`config.mk`:
```
export PLATFORM = asap7
export DESIGN_NAME = switch_debounce_select
export DESIGN_NICKNAME = d
export VERILOG_FILES = /design/src/rtl/switch_debounce_select.sv
export SDC_FILE = /design/constraint.sdc
export NUM_CORES = 1
export LEC_CHECK = 0
export BUFFER_PORTS_ARGS = -buffer_cell BUFx4_ASAP7_75t_R
export CORE_MARGIN = 1
export CORE_UTILIZATION = 55
export CORNER = TC
export DETAILED_ROUTE_END_ITERATION = 7
export HOLD_SLACK_MARGIN = 5.0
export PLACE_DENSITY_LB_ADDON = 0.2
export SLEW_MARGIN = 20
export SYNTH_ARGS = -nofsm -noshare
export SYNTH_HDL_FRONTEND = slang
export SYNTH_SLANG_ARGS = --single-unit
```
`constraint.sdc`:
```
# times in ps, capacitances in fF
create_clock -name i_Clk -period 610 [get_ports i_Clk]
set_input_delay 61 -clock i_Clk [delete_from_list [all_inputs] [get_ports i_Clk]]
set_output_delay 61 -clock i_Clk [all_outputs]
set_load 5 [all_outputs]
```
`src/rtl/switch_debounce_select.sv`:
```
// -----------------------------------------------------------------------------
// switch_debounce_select
//
// Conditions the two raw Go Board push-button inputs into clean, debounced
// levels for the selective-blink LED stage. Each switch passes through a
// two-flop synchronizer and a stable-run debounce counter. A one-cycle press
// pulse marks every debounced rising edge. A single-cycle notification fires
// whenever the 2-bit selection {o_Switch_2, o_Switch_1} changes.
//
// Parameters:
//   DEBOUNCE_LIMIT : consecutive mismatch cycles required before a new level
//                    is accepted (>= 1).
//
// Ports:
//   i_Clk        : system clock, rising edge
//   i_Reset      : synchronous, active-high reset
//   i_Switch_1/2 : raw asynchronous switch inputs
//   o_Switch_1/2 : debounced switch levels
//   o_Press_1/2  : one-cycle pulse on a debounced 0->1 edge
//   o_Sel_Change : one-cycle pulse when either debounced level changes
// -----------------------------------------------------------------------------
module switch_debounce_select #(
   parameter int unsigned DEBOUNCE_LIMIT = 250000
) (
   input  logic i_Clk,
   input  logic i_Reset,
   input  logic i_Switch_1,
   input  logic i_Switch_2,
   output logic o_Switch_1,
   output logic o_Switch_2,
   output logic o_Press_1,
   output logic o_Press_2,
   output logic o_Sel_Change
);

   localparam int unsigned CNT_W = (DEBOUNCE_LIMIT > 1) ? $clog2(DEBOUNCE_LIMIT) : 1;
   localparam logic [CNT_W-1:0] CNT_MAX = CNT_W'(DEBOUNCE_LIMIT - 1);

   logic [1:0]       w_Raw;
   logic [1:0]       w_Accept;
   logic [1:0]       r_Meta;
   logic [1:0]       r_Sync;
   logic [1:0]       r_Deb;
   logic [1:0]       r_Press;
   logic             r_Sel_Change;
   logic [CNT_W-1:0] r_Cnt [2];

   assign w_Raw = {i_Switch_2, i_Switch_1};

   // A channel accepts its new level on the cycle the mismatch run reaches the
   // limit; the press and selection-change pulses are registered from this.
   always_comb begin
      w_Accept = '0;
      for (int unsigned n = 0; n < 2; n++) begin
         w_Accept[n] = (r_Sync[n] != r_Deb[n]) && (r_Cnt[n] == CNT_MAX);
      end
   end

   always_ff @(posedge i_Clk) begin
      if (i_Reset) begin
         r_Meta       <= '0;
         r_Sync       <= '0;
         r_Deb        <= '0;
         r_Press      <= '0;
         r_Sel_Change <= 1'b0;
         for (int unsigned n = 0; n < 2; n++) begin
            r_Cnt[n] <= '0;
         end
      end else begin
         r_Meta <= w_Raw;
         r_Sync <= r_Meta;
         for (int unsigned n = 0; n < 2; n++) begin
            if (r_Sync[n] == r_Deb[n]) begin
               // Any short bounce back to the accepted level discards the run.
               r_Cnt[n] <= '0;
            end else if (w_Accept[n]) begin
               r_Deb[n] <= r_Sync[n];
               r_Cnt[n] <= '0;
            end else begin
               r_Cnt[n] <= r_Cnt[n] + CNT_W'(1);
            end
         end
         r_Press      <= w_Accept & r_Sync;
         // Simultaneous changes on both channels collapse into one pulse.
         r_Sel_Change <= |w_Accept;
      end
   end

   assign o_Switch_1   = r_Deb[0];
   assign o_Switch_2   = r_Deb[1];
   assign o_Press_1    = r_Press[0];
   assign o_Press_2    = r_Press[1];
   assign o_Sel_Change = r_Sel_Change;

endmodule
```
==> results of run 1 <==
-- final timing paths --
| kind | slack (ps) | cells after the start | to |
|---|---|---|---|
| max | 342 | 4 | r_Cnt[1][10]$_SDFF_PN0_ |
| min | 16 | 2 | r_Deb[1]$_SDFFE_PP0P_ |
| max reg2reg | 342 | 4 | r_Cnt[1][10]$_SDFF_PN0_ |
| min reg2reg | 48 | 1 | r_Sync[1]$_SDFF_PP0_ |
-- cells by family (layout without fill, tap and decap cells) --
family,Yosys count,in the layout,synth area share (%)
AOI/OAI and AO/OA,29,29,11.9
DFF,45,45,42.2
buffers and inverters,31,40,5.91
and+or+nand+nor,112,112,34.8
xor gates and xnor gates,10,10,5.16
-- sequential cells by signal, indices dropped and copies added, names as in the netlist --
signal / cells
r_Sync: 2
r_Deb: 2
o_Sel_Change: 1
r_Meta: 2
r_Cnt: 36
r_Press: 2
-- power breakdown --
part / leakage (nW) / internal [mW] / switching (mW) / total, mW
registers: 9.87 / 0.0868 / 0.000444 / 0.0873
clock network: 1.67 / 0.0383 / 0.0286 / 0.0669
logic: 18.3 / 0.00126 / 0.00133 / 0.00261
total: 29.8 / 0.126 / 0.0304 / 0.157
-- routing by layer --
layer | global-route usage, % | wire, um
M7 | 0 | 0
M6 | 0 | 0
M5 | 1.73 | 6
M4 | 2.25 | 37
M3 | 12.2 | 214
M2 | 16.8 | 201
-- cell type report --
cell class,instances,area (um2)
inverter,24,1.05
timing repair buffer,8,0.816
fill,265,20.4
multi-input combinational,151,16.1
tap,54,1.57
sequential,45,13.1
clock buffer,8,1.21
-- layout by cell type, fill, tap and decap left out, drive strengths merged --
cell | Yosys | layout
AND5 | 2 | 2
NOR3 | 2 | 2
AOI211 | 1 | 1
XNOR2 | 5 | 5
AO31 | 2 | 2
OR2 | 5 | 5
OR3 | 17 | 17
BUF | 7 | 16
AO32 | 1 | 1
INV | 24 | 24
OR4 | 16 | 16
OAI21 | 15 | 15
AND2 | 7 | 7
AND4 | 17 | 17
XOR2 | 5 | 5
OA31 | 1 | 1
AO21 | 3 | 3
OR5 | 5 | 5
AND3 | 21 | 21
NOR2 | 8 | 8
DFFHQN | 45 | 45
NAND2 | 12 | 12
OA211 | 6 | 6
-- stage by stage --
stage	cell area, um2	hold slack (ps)	std cells
after floorplan	31.1	47.7	227
after global placement	32.7	50.8	282
after detailed placement	32.7	51.7	282
after CTS	33.9	15.4	290
after global routing	33.9	13.8	290
final	33.9	16.4	290
==> metrics.md, run 1 <==
| Metric | Value |
|---|---|
| Outcome | complete, no violations |
| Die area | 90.6 um2 |
| Via count | 1998 |
| Reg2reg start | r_Cnt[1][0]$_SDFF_PN0_ |
| Postcts setup bufs | 0 |
| Clk buf depth | 2 |
| Cells after Synth | 227 |
| Mapped Nets | 231 |
| Die outline height | 9.52 um |
| Nets@finish | 239 |
| Clock Sinks | 45 |
| H-tree levels | 2 |
| Post-Route Utilization | 62.4% |
| Syn Area/Cell | 0.137 um2 |
| Post-route worst setup slack | 342 ps |
| Vias in the first global route | 1798 |
| Power Density | 4620 nW/um2 |
| Total Power | 157 uW |
| Rows | 27 |
| Slew @ Worst Pin | 64.4 ps |
| Pin count of the biggest net entering global routing | 18 |
| Synth cell types | 29 |
| Relative slew slack | 79.9% |
| Setup violations, final | 0 |
| CP max-delay cell | DFFHQNx1 |
| Post-Syn Area | 31.1 um2 |
| Fmax | 3.73 GHz |
| Routed WL | 459 um |
| Post-CTS Resized | 0 |
| Pre-antenna DRT Iters | 4 |
| Io pins | 9 |
| Root buffer cell | BUFx2 |
| Crit path buf inv count | 0 |
| Starting density of the core | 57.2% |
| Global-route wire length before repair | 782 um |
| Clock-pin slew on the worst setup and hold paths | 42 ps |
| Share of the synthesized area in the top cell type | 42.2% |
| Placer Congestion | 0.551 |
| Cts hold-fix bufs | 0 |
| Count leader, synth | DFFHQNx1 |
| Final ANT Viol Nets | 0 |
| Max Slew Vio Count | 0 |
| Chip width | 9.52 um |
| CP startpoint | r_Cnt[1][0]$_SDFF_PN0_ |
| Initial DRC count | 72 |
| Top FF cell, synth | DFFHQNx1 |
| Wire per inst | 1.58 um |
| Final setup TNS | 0 ps |
| Worst Hold Launch | i_Reset |
| Fraction of registers with async set/reset | 0% |
| Largest area contributor in the netlist | DFFHQNx1 |
| Critical Path RT | 655 ps |
| Top cell types by occurrence after synthesis | 45 x DFFHQNx1, 24 x INVx1, 17 x OR3x1 |
| Max-Cap Viols | 0 |
| Crit-path max cell delay | 77 ps |
| CTS buffer count | 5 |
| DRC viols | 0 |
| Worst Setup End Kind | flop |
| RSZ-0062 raised after global routing | no |
| YS warnings | 1 |
| Worst-skew pair later-pin latency | 56 ps |
| CP delay by family, top | simple AND/OR/NAND/NOR gates |
| Startpoint Class | flop |
| Share of layout cells above drive strength 1 | 25.8% |
| Total track usage | 6.74% |
| CP arrival | 313 ps |
| Synth area leaders | DFFHQNx1 42%, OAI21x1 5.6%, OR4x1 4.9%, OR3x1 4.8%, AND3x1 4.5% |
| Synth Register Bits | 45 |
| CTS tree | done |
| ANT cells | 0 |
| Seq/Total Area, Yosys | 42.2% |
| IO Port Bufs | 8 |
| Core Box Area | 54.3 um2 |
| Leakage | 29.8 nW |
| Period minus WS final | 268 ps |
| Worst Setup Path Type | reg2reg |
| VDD IR-drop max | 0.00155 V |
| CP max FO | 6 |
| Congestion Overflow GR | 0 |
| Fin crit share | 44.0% |
| Area Overhead vs Synth | 9.05% |
| Crit-path cells | OR5x1 -> OR4x1 -> XOR2x2 -> AND2x2 |
| Vias/cell | 6.89 |
| Worst min-delay path class | in2reg |
| Hold Violations, Final | 0 |
| Post-Place Worst Slack | 347 ps |
| Detailed placer's ending HPWL | 322 um |
| Skew final | 5.38 ps |
No activity file was read; power rests on OpenSTA's default activity.
==> run 2: changes to the inputs <==
- clock period: 610 -> 230 ps (I/O delays scaled with it)
==> run 2 against run 1 <==
The run now ends with setup timing unresolved. Hold slack got worse by 4.4 ps. Design area rose by 16%. Worst setup slack got worse by 350 ps. Power rose by 120%. Clock power rose by 64%. Routed wire length rose by 24%. Clock-buffer cell count fell by 1. Highest routed layer unchanged.
==> metrics.md, run 2 (synthesis results as in run 1) <==
| Metric | Value |
|---|---|
| Outcome | finished with violations |
| Failing checks | setup timing |
| Rows | 27 |
| Fmax | 4.16 GHz |
| Initial DRC count | 21 |
| Core Box Area | 54.3 um2 |
| Worst Setup Path Type | reg2reg |
| Area Overhead vs Synth | 26.6% |
| Final instance area | 39.4 um2 |
| IO Port Bufs | 8 |
| Routed WL | 568 um |
| Clk buf depth | 2 |
| CTS buffer count | 5 |
| Pre-antenna DRT Iters | 3 |
| Fillers | 297 |
| DRC viols | 0 |
| Congestion Overflow GR | 0 |
| Fin crit share | 105% |
| Io pins | 9 |
| Worst Setup End Kind | flop |
| Max reg flops | 36 |
| Wire per inst | 1.60 um |
| Clock-pin slew on the worst setup and hold paths | 41 ps |
| Chip width | 9.52 um |
| Detailed placer's ending HPWL | 394 um |
| RSZ-0062 raised after global routing | yes |
| Logic pwr share | 3.2% |
| CP max FO | 5 |
| Setup violations, final | 19 |
| Startpoint Class | flop |
| Power Density | 8950 nW/um2 |
| Placer Congestion | 0.531 |
| Total track usage | 8.13% |
| Max Slew Vio Count | 0 |
| H-tree levels | 2 |
| ANT cells | 0 |
| Largest Register | r_Cnt |
| Skew final | 5.38 ps |
| Worst-skew pair later-pin latency | 56 ps |
| Hold Violations, Final | 0 |
| Root buffer cell | BUFx2 |
| Vias/cell | 6.64 |
| CTS tree | done |
| Die outline height | 9.52 um |
| Period minus WS final | 240 ps |
| Die area | 90.6 um2 |
| Vias in the first global route | 2157 |
| Relative slew slack | 80.2% |
| P_int | 273 uW |
| Max-Cap Viols | 0 |
| Post-route worst setup slack | -10.4 ps |
| Commonest cells after routing, fill and taps aside | 54 x BUFx3, 44 x DFFHQNx1, 24 x INVx1 |
| Share of power burned in registers | 65.6% |
| Nets@finish | 303 |
| Starting density of the core | 57.2% |
| Switch Pwr | 79.4 uW |
| Pin count of the biggest net entering global routing | 18 |
| CP arrival | 288 ps |
| Worst min-delay path class | in2reg |
| Switching part of the total power | 22.5% |
| Global-route wire length before repair | 934 um |
| Placed cell areas | 37.0 um2 |
| Final ANT Viol Nets | 0 |
| VDD IR-drop max | 0.00313 V |
| Most common cell after layout, fill and taps aside | BUFx3 |
| Via count | 2351 |
| Slew @ Worst Pin | 63.5 ps |
| Share of layout cells above drive strength 1 | 43.3% |
| Clock Sinks | 45 |
| Final Hold Slack | 12.0 ps |
| Clk pwr share | 31.2% |
| Critical Path RT | 278 ps |
| Leakage | 41.6 nW |
-- run 2: cell type report --
class | instances | area (um2) | area share (%)
tap | 54 | 1.57 | 4.00
inverter | 24 | 1.05 | 2.67
multi-input combinational | 153 | 16.7 | 42.4
timing repair buffer | 70 | 6.27 | 15.9
sequential | 45 | 13.1 | 33.4
clock buffer | 7 | 0.554 | 1.41
clock inverter | 1 | 0.0729 | 0.185
-- run 2: timing repair --
item                                    4_1_cts  5_1_grt
hold buffers                                  6        0
pin swaps                                    29       13
gates resized for setup                       5        1
setup buffers                                 4        4
endpoints found under the setup margin       30       31
endpoints found under the hold margin         5        0
cloned                                        2        0
-- run 2: final timing paths --
kind,slack [ps],endpoint,start,depth (start not counted)
max,-10,r_Cnt[0][9]$_SDFFE_PN0P_,r_Cnt[0][3]$_SDFF_PN0_,4
min,12,r_Sync[0]$_SDFF_PP0_,i_Reset,4
max reg2reg,-10,r_Cnt[0][9]$_SDFFE_PN0P_,r_Cnt[0][3]$_SDFF_PN0_,4
min reg2reg,48,r_Sync[1]$_SDFF_PP0_,r_Meta[1]$_SDFF_PP0_,1
-- run 2: per-layer routing --
layer	GRT usage (%)	routed length, um	vias to the layer above
M6	0	0	0
M2	18.6	225	1286
M1	-	-	967
M3	16.9	291	86
M5	1.63	6	0
M4	2.07	44	12
M7	0	0	-
-- run 2: critical path: stages (launching register included) --
cell and delay [ps]:
DFFHQNx1 64, OR4x1 58, OR4x1 50, XNOR2x2 33
AND3x2 27
-- run 2: power groups by stage --
stage,Combinational [mW],Clock [mW],Sequential [mW]
2_1_floorplan,0.00500,0,0.242
3_3_place_gp,0.00916,0,0.242
3_5_place_dp,0.00926,0,0.242
4_1_cts,0.0112,0.111,0.231
5_1_grt,0.0118,0.117,0.231
6_report,0.0113,0.110,0.231
-- run 2: through the flow --
step | setup WS (ps) | instances | TNS [ps] | power (mW) | utilization (%)
after floorplan | -23.7 | 227 | -235 | 0.247 | -
after global placement | -8.99 | 330 | -133 | 0.251 | 68.1
after detailed placement | -12.7 | 330 | -202 | 0.251 | 68.1
after CTS | -8.42 | 350 | -52.6 | 0.353 | 71.8
after global routing | -13.0 | 354 | -184 | 0.360 | 72.4
final | -10.4 | 354 | -72.2 | 0.352 | 72.4
==> run 3: changes to the inputs <==
- CORE_UTILIZATION: 55 -> 40
- MAX_ROUTING_LAYER: not set -> M5
==> run 3 against run 2 <==
Register-to-register slack barely moved. Power rose by 3.5%. Utilization fell by 18 points. Clock power rose by 11%. Sequential power barely moved. The run still ends with setup timing unresolved. Cell count rose by 6.5%.
==> metrics.md, run 3 (synthesis results as in run 1) <==
| Metric | Value |
|---|---|
| Max reg flops | 36 |
| Vias/cell | 6.10 |
| Outcome | finished with violations |
| Pre-antenna DRT Iters | 3 |
| Wire per inst | 1.51 um |
| Total track usage | 8.43% |
| Fin crit share | 104% |
| Worst Setup End Kind | flop |
| Pin count of the biggest net entering global routing | 18 |
| Setup violations, final | 13 |
| Largest Register | r_Cnt |
| Crit path buf inv count | 0 |
| CTS buffer count | 5 |
| Die outline height | 10.8 um |
| Placer Congestion | 0.547 |
| Crit-path max cell delay | 75 ps |
| Routed WL | 569 um |
| CP arrival | 289 ps |
| Worst min-delay path class | in2reg |
| Clk buf depth | 2 |
| Root buffer cell | BUFx2 |
| Final setup TNS | -46.1 ps |
| CP max-delay cell | DFFHQNx1 |
| Congestion Overflow GR | 0 |
| CTS tree | done |
| CP delay by family, top | simple AND/OR/NAND/NOR gates |
| Post-route worst setup slack | -9.89 ps |
| Power Density | 8900 nW/um2 |
| Critical Path RT | 279 ps |
| DRC viols | 0 |
| Worst Setup Path Type | reg2reg |
| Multi-input logic area | 16.7 um2 |
| Period minus WS final | 240 ps |
| Commonest cells after routing, fill and taps aside | 64 x BUFx3, 44 x DFFHQNx1, 23 x INVx1 |
| Clock-pin slew on the worst setup and hold paths | 44 ps |
| Rows | 32 |
| Global-route wire length before repair | 966 um |
| Initial DRC count | 41 |
| Failing checks | setup timing |
| H-tree levels | 2 |
| Final instance area | 41.0 um2 |
| Clock Sinks | 45 |
| Leakage | 44.8 nW |
| Area Overhead vs Synth | 31.8% |
| Starting density of the core | 41.1% |
| ANT cells | 0 |
| Nets@finish | 316 |
| Max Slew Vio Count | 0 |
| Share of layout cells above drive strength 1 | 46.0% |
| Post-Place Worst Slack | -13.8 ps |
| Core Box Area | 75.6 um2 |
| RSZ-0062 raised after global routing | yes |
| Max-Cap Viols | 0 |
| IO Port Bufs | 8 |
| Detailed placer's ending HPWL | 392 um |
| CP max FO | 5 |
| Most common cell after layout, fill and taps aside | BUFx3 |
| FF+latch area | 13.1 um2 |
| Io pins | 9 |
| Via count | 2298 |
| Final ANT Viol Nets | 0 |
| Slew @ Worst Pin | 65.4 ps |
| Chip width | 10.8 um |
| Placed cell areas | 37.5 um2 |
| Worst-skew pair later-pin latency | 57 ps |
| Die area | 117 um2 |
| Startpoint Class | flop |
| Crit-path cells | OR3x1 -> OR4x1 -> XNOR2x2 -> AND3x2 |
| Hold Violations, Final | 0 |
| Fillers | 382 |
| Relative slew slack | 79.6% |
| Skew final | 6.04 ps |
| Fmax | 4.17 GHz |
| VDD IR-drop max | 0.00280 V |
| Vias in the first global route | 2179 |
==> run 3: changes by cell type in the layout (fill, tap and decap cells not counted), sizes merged <==
cell  delta
BUF     +12
INV      +1
==> run 3: final timing paths <==
kind                       startpoint                       end  slack (ps)  cells past startpoint
max          r_Cnt[0][6]$_SDFFE_PN0P_  r_Cnt[0][9]$_SDFFE_PN0P_         -10                      4
min                           i_Reset      r_Sync[0]$_SDFF_PP0_           8                      4
max reg2reg  r_Cnt[0][6]$_SDFFE_PN0P_  r_Cnt[0][9]$_SDFFE_PN0P_         -10                      4
min reg2reg      r_Meta[0]$_SDFF_PP0_      r_Sync[0]$_SDFF_PP0_          47                      1
==> run 3: routing by layer <==
layer	wire length, um	share of wire (%)	track usage, %
M3	258	45	11.6
M7	0	0	-
M6	0	0	-
M2	279	49	17.2
M5	7	1.2	1.67
M4	24	4.2	1.25
==> run 3: worst reg2reg max path, delay by kind of cell, from the launching register on <==
family	cells	stage delay, ps
xor+xnor	1	34
flops	1	75
simple gates	3	124
==> run 3: per-stage QoR <==
| step | std cells | utilization [%] | total power, mW | hold slack (ps) |
|---|---|---|---|---|
| 2_1_floorplan | 227 | - | 0.247 | 18.5 |
| 3_3_place_gp | 342 | 49.7 | 0.250 | 45.9 |
| 3_5_place_dp | 342 | 49.7 | 0.251 | 46.2 |
| 4_1_cts | 370 | 53.3 | 0.367 | 7.26 |
| 5_1_grt | 377 | 54.2 | 0.374 | 6.80 |
| 6_report | 377 | 54.2 | 0.365 | 8.31 |
==> run 3: repair_timing <==
action	in CTS	in global routing
pin swaps	26	17
cloned	2	0
hold endpoints to repair	7	0
gates resized for setup	6	1
hold buffers	7	0
setup buffers	11	8
setup endpoints to repair	25	33
==> run 3: cell type report <==
type | instances | share of cell area, %
Clock buffer | 6 | 1.39
Clock inverter | 2 | 0.356
Multi-Input combinational cell | 153 | 40.7
Sequential cell | 45 | 32.1
Timing Repair Buffer | 83 | 18.3
Tap cell | 64 | 4.55
Inverter | 24 | 2.60
==> run 3: power by group <==
group / switching, mW / internal [mW]
Sequential: 0.000753 / 0.230
Clock: 0.0778 / 0.0442
Combinational: 0.00497 / 0.00685
Total: 0.0835 / 0.281
